<file path="src/rtl/uart_rx_param.sv">
// uart_rx_param: parametrised UART receiver with a 2-FF input synchroniser,
// mid-bit sampling, false-start rejection, break rejection (armed flag),
// framing-error detection and a one-cycle data-valid strobe.
// Optional parity bit: define UART_RX_PARITY_EN.
module uart_rx_param #(
  parameter int CLKS_PER_BIT = 21000,
  parameter int DATA_W       = 8,
  parameter int STOP_BITS    = 1,
  parameter int PARITY_ODD   = 0
) (
  input  logic              clk,
  input  logic              n_rst,
  input  logic              rxd,
  output logic [DATA_W-1:0] rx_data,
  output logic              rx_valid,
  output logic              frame_err,
  output logic              parity_err,
  output logic              busy
);

  localparam int CW = $clog2(CLKS_PER_BIT);
  localparam int BW = $clog2(DATA_W + 1);

  localparam logic [CW-1:0] CNT_HALF  = CW'(CLKS_PER_BIT / 2 - 1);
  localparam logic [CW-1:0] CNT_FULL  = CW'(CLKS_PER_BIT - 1);
  localparam logic [BW-1:0] DATA_LAST = BW'(DATA_W - 1);
  localparam logic [BW-1:0] STOP_LAST = BW'(STOP_BITS - 1);

  if (CLKS_PER_BIT < 4 || DATA_W < 5 || DATA_W > 9 ||
      (STOP_BITS != 1 && STOP_BITS != 2) ||
      (PARITY_ODD != 0 && PARITY_ODD != 1)) begin : g_cfg_check
    $error("uart_rx_param: unsupported parameter set");
  end

`ifdef UART_RX_PARITY_EN
  typedef enum logic [2:0] {IDLE, START, DATA, PARITY, STOP} state_t;
  localparam logic PAR_ODD = 1'(PARITY_ODD);
  logic par_bad;
  logic perr_nxt;
`else
  typedef enum logic [2:0] {IDLE, START, DATA, STOP} state_t;
`endif

  state_t            state, state_nxt;
  logic              rxd_m, rxd_s;
  logic [CW-1:0]     cnt;
  logic [BW-1:0]     bit_cnt;
  logic [DATA_W-1:0] shreg;
  logic              armed;
  logic              bit_done;
  logic              valid_nxt, ferr_nxt;

  assign bit_done = (cnt == CNT_FULL);

  // State register.
  always_ff @(posedge clk or negedge n_rst) begin
    if (!n_rst) state <= IDLE;
    else        state <= state_nxt;
  end

  // Next-state logic; all decisions use the synchronised line only.
  always_comb begin
    state_nxt = state;
    case (state)
      IDLE:   if (armed && !rxd_s) state_nxt = START;
      START:  if (cnt == CNT_HALF) state_nxt = rxd_s ? IDLE : DATA;
`ifdef UART_RX_PARITY_EN
      DATA:   if (bit_done && bit_cnt == DATA_LAST) state_nxt = PARITY;
      PARITY: if (bit_done) state_nxt = STOP;
`else
      DATA:   if (bit_done && bit_cnt == DATA_LAST) state_nxt = STOP;
`endif
      STOP:   if (bit_done && (!rxd_s || bit_cnt == STOP_LAST)) state_nxt = IDLE;
      default: state_nxt = IDLE;
    endcase
  end

  // Outputs: busy flag and the end-of-frame pulse decisions (registered below).
  always_comb begin
    busy      = (state != IDLE);
    valid_nxt = 1'b0;
    ferr_nxt  = 1'b0;
`ifdef UART_RX_PARITY_EN
    perr_nxt  = 1'b0;
`endif
    if (state == STOP && bit_done) begin
      if (!rxd_s) begin
        ferr_nxt = 1'b1;
      end else if (bit_cnt == STOP_LAST) begin
`ifdef UART_RX_PARITY_EN
        if (par_bad) perr_nxt  = 1'b1;
        else         valid_nxt = 1'b1;
`else
        valid_nxt = 1'b1;
`endif
      end
    end
  end

  // Datapath: synchroniser, bit timing, shift register, armed flag, outputs.
  always_ff @(posedge clk or negedge n_rst) begin
    if (!n_rst) begin
      rxd_m     <= 1'b1;
      rxd_s     <= 1'b1;
      cnt       <= '0;
      bit_cnt   <= '0;
      shreg     <= '0;
      armed     <= 1'b1;
      rx_data   <= '0;
      rx_valid  <= 1'b0;
      frame_err <= 1'b0;
    end else begin
      rxd_m     <= rxd;
      rxd_s     <= rxd_m;
      rx_valid  <= valid_nxt;
      frame_err <= ferr_nxt;

      if (valid_nxt) rx_data <= shreg;

      // A low stop sample disarms until the line is seen high again.
      if (ferr_nxt)   armed <= 1'b0;
      else if (rxd_s) armed <= 1'b1;

      if (state == IDLE || state_nxt != state || bit_done) cnt <= '0;
      else                                                 cnt <= cnt + CW'(1);

      if (state_nxt != state) bit_cnt <= '0;
      else if (bit_done)      bit_cnt <= bit_cnt + BW'(1);

      if (state == DATA && bit_done) shreg <= {rxd_s, shreg[DATA_W-1:1]};
    end
  end

`ifdef UART_RX_PARITY_EN
  // Parity check over data plus the received parity bit.
  always_ff @(posedge clk or negedge n_rst) begin
    if (!n_rst) begin
      par_bad    <= 1'b0;
      parity_err <= 1'b0;
    end else begin
      parity_err <= perr_nxt;
      if (state == PARITY && bit_done) par_bad <= ((^shreg) ^ rxd_s) != PAR_ODD;
    end
  end
`else
  assign parity_err = 1'b0;
`endif

endmodule

</file>
<file path="config.mk">
export PLATFORM = asap7
export DESIGN_NAME = uart_rx_param
export DESIGN_NICKNAME = d
export VERILOG_FILES = /design/src/rtl/uart_rx_param.sv
export SDC_FILE = /design/constraint.sdc
export NUM_CORES = 1
export LEC_CHECK = 0
export BUFFER_PORTS_ARGS = -buffer_cell BUFx2_ASAP7_75t_R
export CAP_MARGIN = 30
export CORE_UTILIZATION = 60
export CORNER = WC
export CTS_CLUSTER_DIAMETER = 8
export DETAILED_ROUTE_END_ITERATION = 7
export PLACE_DENSITY = 0.81
export RECOVER_POWER = 50
export SYNTH_ARGS = -nofsm -noshare
export SYNTH_HDL_FRONTEND = slang
export SYNTH_SLANG_ARGS = --single-unit
</file>
<file path="constraint.sdc">
# times in ps, capacitances in fF
create_clock -name clk -period 921 [get_ports clk]
set_input_delay 92.1 -clock clk [delete_from_list [all_inputs] [get_ports clk]]
set_output_delay 92.1 -clock clk [all_outputs]
set_load 1 [all_outputs]
</file>
# == Yosys cells after proc, flatten, opt, wreduce, memory -nomap -nowiden ==
# Index checks and enable logic that the tools add are counted.
# totals
reg_bits,43
in_bits,3
output_inout_bits,12
wordCells,49
# op_classes
n_addsub,2
eq_ne,7
mux,16
reduce_logical,14
# ops
operator,count
"15-bit by 1-bit adder with 15-bit output, second input constant",1
"15-bit by 14-bit equality test with 1-bit output, second input constant",1
"15-bit equality test, second input constant",1
15-bit 2-to-1 mux,1
3-bit 2-to-1 mux,4
3-bit one-hot mux with 4 select lines,1
4-bit 2-to-1 mux,2
1-bit 2-to-1 mux,7
"3-bit by 2-bit equality test with 1-bit output, second input constant",2
1-bit logical AND,5
"4-bit by 1-bit adder with 4-bit output, second input constant",1
"4-bit by 3-bit equality test with 1-bit output, second input constant",1
4-bit zero test,1
2-bit nonzero test,2
"3-bit by 1-bit equality test with 1-bit output, second input constant",1
3-bit zero test,1
1-bit logical OR,3
3-bit inequality test,1
3-bit nonzero test,1
2-bit 2-to-1 mux,1
1-bit zero test,1

# == Logic depth before layout (Yosys ltp) ==
# depth
ltp_word,9
mapped_depth,6
depth_no_buf,5

# == Worst setup path before layout ==
# OpenSTA, ideal clock, no wires.
# synth_path
kind,reg2reg
startpoint,register cnt[0]
endpoint,register cnt[14]
setup_time_ps,35.0
t_arrival_ps,446.9
required_ps,886.0
setup_slack_ps,439.2
path_stages_with_launch,7
n_path_buf,1
period_less_slack_ps,481.8
path_cell_list,DFFASRHQNx1 > BUFx6f > OR5x1 > OR3x2 > OR5x1 > OAI21x1 > AND3x2
# synth_between
elab_chain_len,8
word_cells_on_any_way,13
cone_classes,1 x add/sub; 3 x eq/ne; 5 x mux; 4 x reduce/logical
# synth_rtl
item,line_no,rtl
from (decl),46,logic [CW-1:0] cnt;
from (signal assigned),125,else cnt <= cnt + CW'(1);
15-bit equality test,53,assign bit_done = (cnt == CNT_FULL);
1-bit logical AND (on tied branches),"73, 71",
3-bit 2-to-1 mux (on tied branches),"73, 71",
3-bit one-hot mux with 4 select lines,64,case (state)
3-bit inequality test,124,if (state == IDLE || state_nxt != state || bit_done) cnt <= '0;
1-bit logical OR (2 in series),124,
15-bit 2-to-1 mux *,124,
# Mark *: on every way between the ends. The rest lies on a longest branch, timed or not.
# A chain may end at the register's enable or synchronous reset.

# == Worst setup path after layout ==
# Same ends and word-level chain as after synthesis.

==> results.toml <==
[timing]
final_max_slew_viol_count = 0
fin_crit_ps = 520
worstMarginPinSlew_ps = 158
setup_tns_ps = 0
slew_headroom = 0.506
fin_crit_sh = 0.565
fin_ws_ps = 401
max_freq_mhz = 1920
hold_violations = 0
grt_setup_unrepaired = "no"
worst_clock_skew_ps = 8.82
setup_viol = 0

[placed_design]
dp.cells = 305
io_buffers = 13
pre_cts_ws_ps = 415
globalplace.congestion = 0.515
hpwl_microns = 382

[routing]
wire_per_inst_microns = 1.57
wl_m2_microns = 181
num_vias = 1950
drc = 0
wirelength_microns = 494
routed-wl-m3_microns = 256
wl_m4_microns = 46
drtIter0Drc = 34
drtAntennaViolNets = 0
vias_per_cell = 6.21
first_pass_iters = 3

[worst_setup_path]
crit_required_ps = 977
cpMaxStageDelayCell = "DFFASRHQNx1"
crit_arrival_ps = 576
path_delay_family = "simple AND/OR/NAND/NOR gates"
cpPeakStageDelay_ps = 142
end_kind = "flip-flop"
cp_common_cell = "OR5x1"
worstPathCellList = "OR5x1, OR3x2, OR5x1, OAI21x1, AND3x2"
crit_type = "reg2reg"
cp.depth = 5
r2r-start = "cnt[0]"
r2r-end = "cnt[14]"
reg2reg_depth = 5
start_kind = "flip-flop"
crit_fanout = 8
r2r_setup_slack_ps = 401
path_buf_inv = 0

[yosys]
yosysSeqAreaShare = 0.501
yosys_register_bits = 42
synth_cell_types = 27
syn-instance-count = 207
synth_area_per_cell_sq_um = 0.153
yosys_warnings = 1
netlist_area_sq_um = 31.8

[run_status]
status = "finished, final reports clean"

[cts]
h-tree-depth = 2
clockRootBuffer = "BUFx2"
path_clk_slew_ps = 61
post-cts-setup-buffers = 0
clock_path_buffers = 2
cts_made_buffers = 5
cts_tree = "built"
cts_sinks = 42
clk_latency_ps = 82

[floorplanning]
ios = 15
die_y_microns = 9.28
start_util = 0.625
die_w_microns = 9.28
num_rows = 26
core-area_sq_um = 50.8
die-area_sq_um = 86.0

[grt]
grt_pass1_wl_microns = 819
grt_use_total = 0.0739
grt_pass1_vias = 1801
grt-ovfl-total = 0
grt_max_degree = 25

[power]
pwr-share-seq = 0.470
max-vdd-ir-drop_uv = 687
leakage_nw = 362
power.density_nw_per_um2 = 2080
intPower_mw = 0.0475
clockPowerShare = 0.304
switching_share = 0.365
p_sw_mw = 0.0275
combPwrFrac = 0.226

[cells_and_area]
drive_gt1_frac = 0.252
fin_nets = 264
diodes = 0
syn_to_final_growth_pct = 13.8
final_cells = 314

[job]
cap_violations = 0

[hold_path]
hold_class = "in2async"
==> synth_stat cells (all sizes together) <==
| library cell | count | area share |
|---|---|---|
| OA31 | 1 | 0.0069 |
| OAI21 | 5 | 0.018 |
| AND4 | 9 | 0.029 |
| TIEHI | 1 | 0.0014 |
| XOR2 | 5 | 0.025 |
| TIELO | 1 | 0.0014 |
| NOR3 | 2 | 0.010 |
| OR5 | 8 | 0.029 |
| OR4 | 2 | 0.0064 |
| AND5 | 4 | 0.015 |
| AND2 | 28 | 0.077 |
| AOI21 | 17 | 0.062 |
| NAND2 | 12 | 0.033 |
| OR2 | 3 | 0.0083 |
| OR3 | 8 | 0.022 |
| BUF | 9 | 0.024 |
| OAI22 | 1 | 0.0046 |
| DFFASRHQN | 42 | 0.50 |
| XNOR2 | 4 | 0.020 |
| AND3 | 20 | 0.056 |
| NOR2 | 7 | 0.019 |
| AOI211 | 1 | 0.0055 |
| INV | 17 | 0.023 |
==> sequential cells by signal (all words and copies together), names as in the netlist <==
register,flops
armed,1
bit_cnt,4
cnt,15
frame_err,1
rx_data,8
rx_valid,1
rxd_m,1
rxd_s,1
shreg,8
state,2
==> worst reg2reg max path, stage delays in order, from the launching register on <==
cell,delay [ps]
DFFASRHQNx1,142
OR5x1,104
OR3x2,79
OR5x1,98
OAI21x1,24
AND3x2,46
==> repair_timing <==
action / in CTS / in global routing
endpoints found under the setup margin: 0 / 0
hold buffers: 1 / 0
hold endpoints to repair: 1 / 0
resized for setup: 0 / 0
==> power groups by stage <==
stage | registers, mW | clock network [mW] | logic [mW]
after floorplan | 0.0336 | 0 | 0.0191
after global placement | 0.0362 | 0 | 0.0168
after detailed placement | 0.0364 | 0 | 0.0169
after global routing | 0.0358 | 0.0242 | 0.0178
after CTS | 0.0354 | 0.0232 | 0.0171
final | 0.0354 | 0.0229 | 0.0170
==> layer usage <==
layer	part of all wire	track usage
M5	0.018	0.0207
M6	0	0
M7	0	0
M4	0.093	0.0241
M3	0.52	0.152
M2	0.37	0.163
==> layout make-up <==
class	instances	area, sq um
Tie cell	43	1.88
Fill cell	268	14.6
Clock buffer	6	0.569
Sequential cell	42	15.9
Inverter	17	0.744
Tap cell	52	1.52
Timing Repair Buffer	15	1.09
Multi-Input combinational cell	137	14.2
Clock inverter	2	0.190
==> through the flow <==
step                      power [mW]  area, sq um  hold WS (ps)  utilization
after global routing          0.0779         36.2          11.4        0.712
after global placement        0.0530         35.3          70.8        0.695
final                         0.0754         36.2          12.3        0.712
after detailed placement      0.0532         35.3          71.6        0.695
after floorplan               0.0527         33.6          49.3            -
after CTS                     0.0757         36.2          11.5        0.712
==> how the worst max path moves through the flow <==
stage,end,from,slack (ps)
floorplan,cnt[14],cnt[0],439
global placement,cnt[14],cnt[0],420
detailed placement,cnt[14],cnt[0],415
CTS,cnt[14],cnt[0],402
global route,cnt[14],cnt[0],393
finish,cnt[14],cnt[0],401
==> cell families (layout without fill, tap and decap cells) <==
family                    count (synthesis)  count (layout)  share of synthesized area
DFF                                      42              42                      0.501
AOI/OAI and AO/OA                        25              25                     0.0978
and+or+nand+nor                         103             103                      0.305
other                                     2              43                    0.00275
buffers and inverters                    26              40                     0.0477
xor gates and xnor gates                  9               9                     0.0454
==> placed cells by master (no fill, tap or decap) <==
cell	Yosys	final
AND2x2	28	28
AOI211x1	1	1
AND5x1	4	4
AND4x1	9	9
OR3x2	1	1
OAI21x1	5	5
AND3x1	19	19
XOR2x2	5	5
INVx5	0	1
NAND2x1	12	12
TIEHIx1	1	42
INVx4	0	1
OR3x1	7	7
INVx1	17	17
NOR2x1	7	7
OAI22x1	1	1
BUFx2	7	20
OA31x2	1	1
OR4x1	2	2
AND3x2	1	1
OR2x2	3	3
OR5x1	8	8
BUFx10	0	1
DFFASRHQNx1	42	42
TIELOx1	1	1
XNOR2x2	4	4
NOR3x1	2	2
AOI21x1	17	17
(Power assumes the default switching activity.)
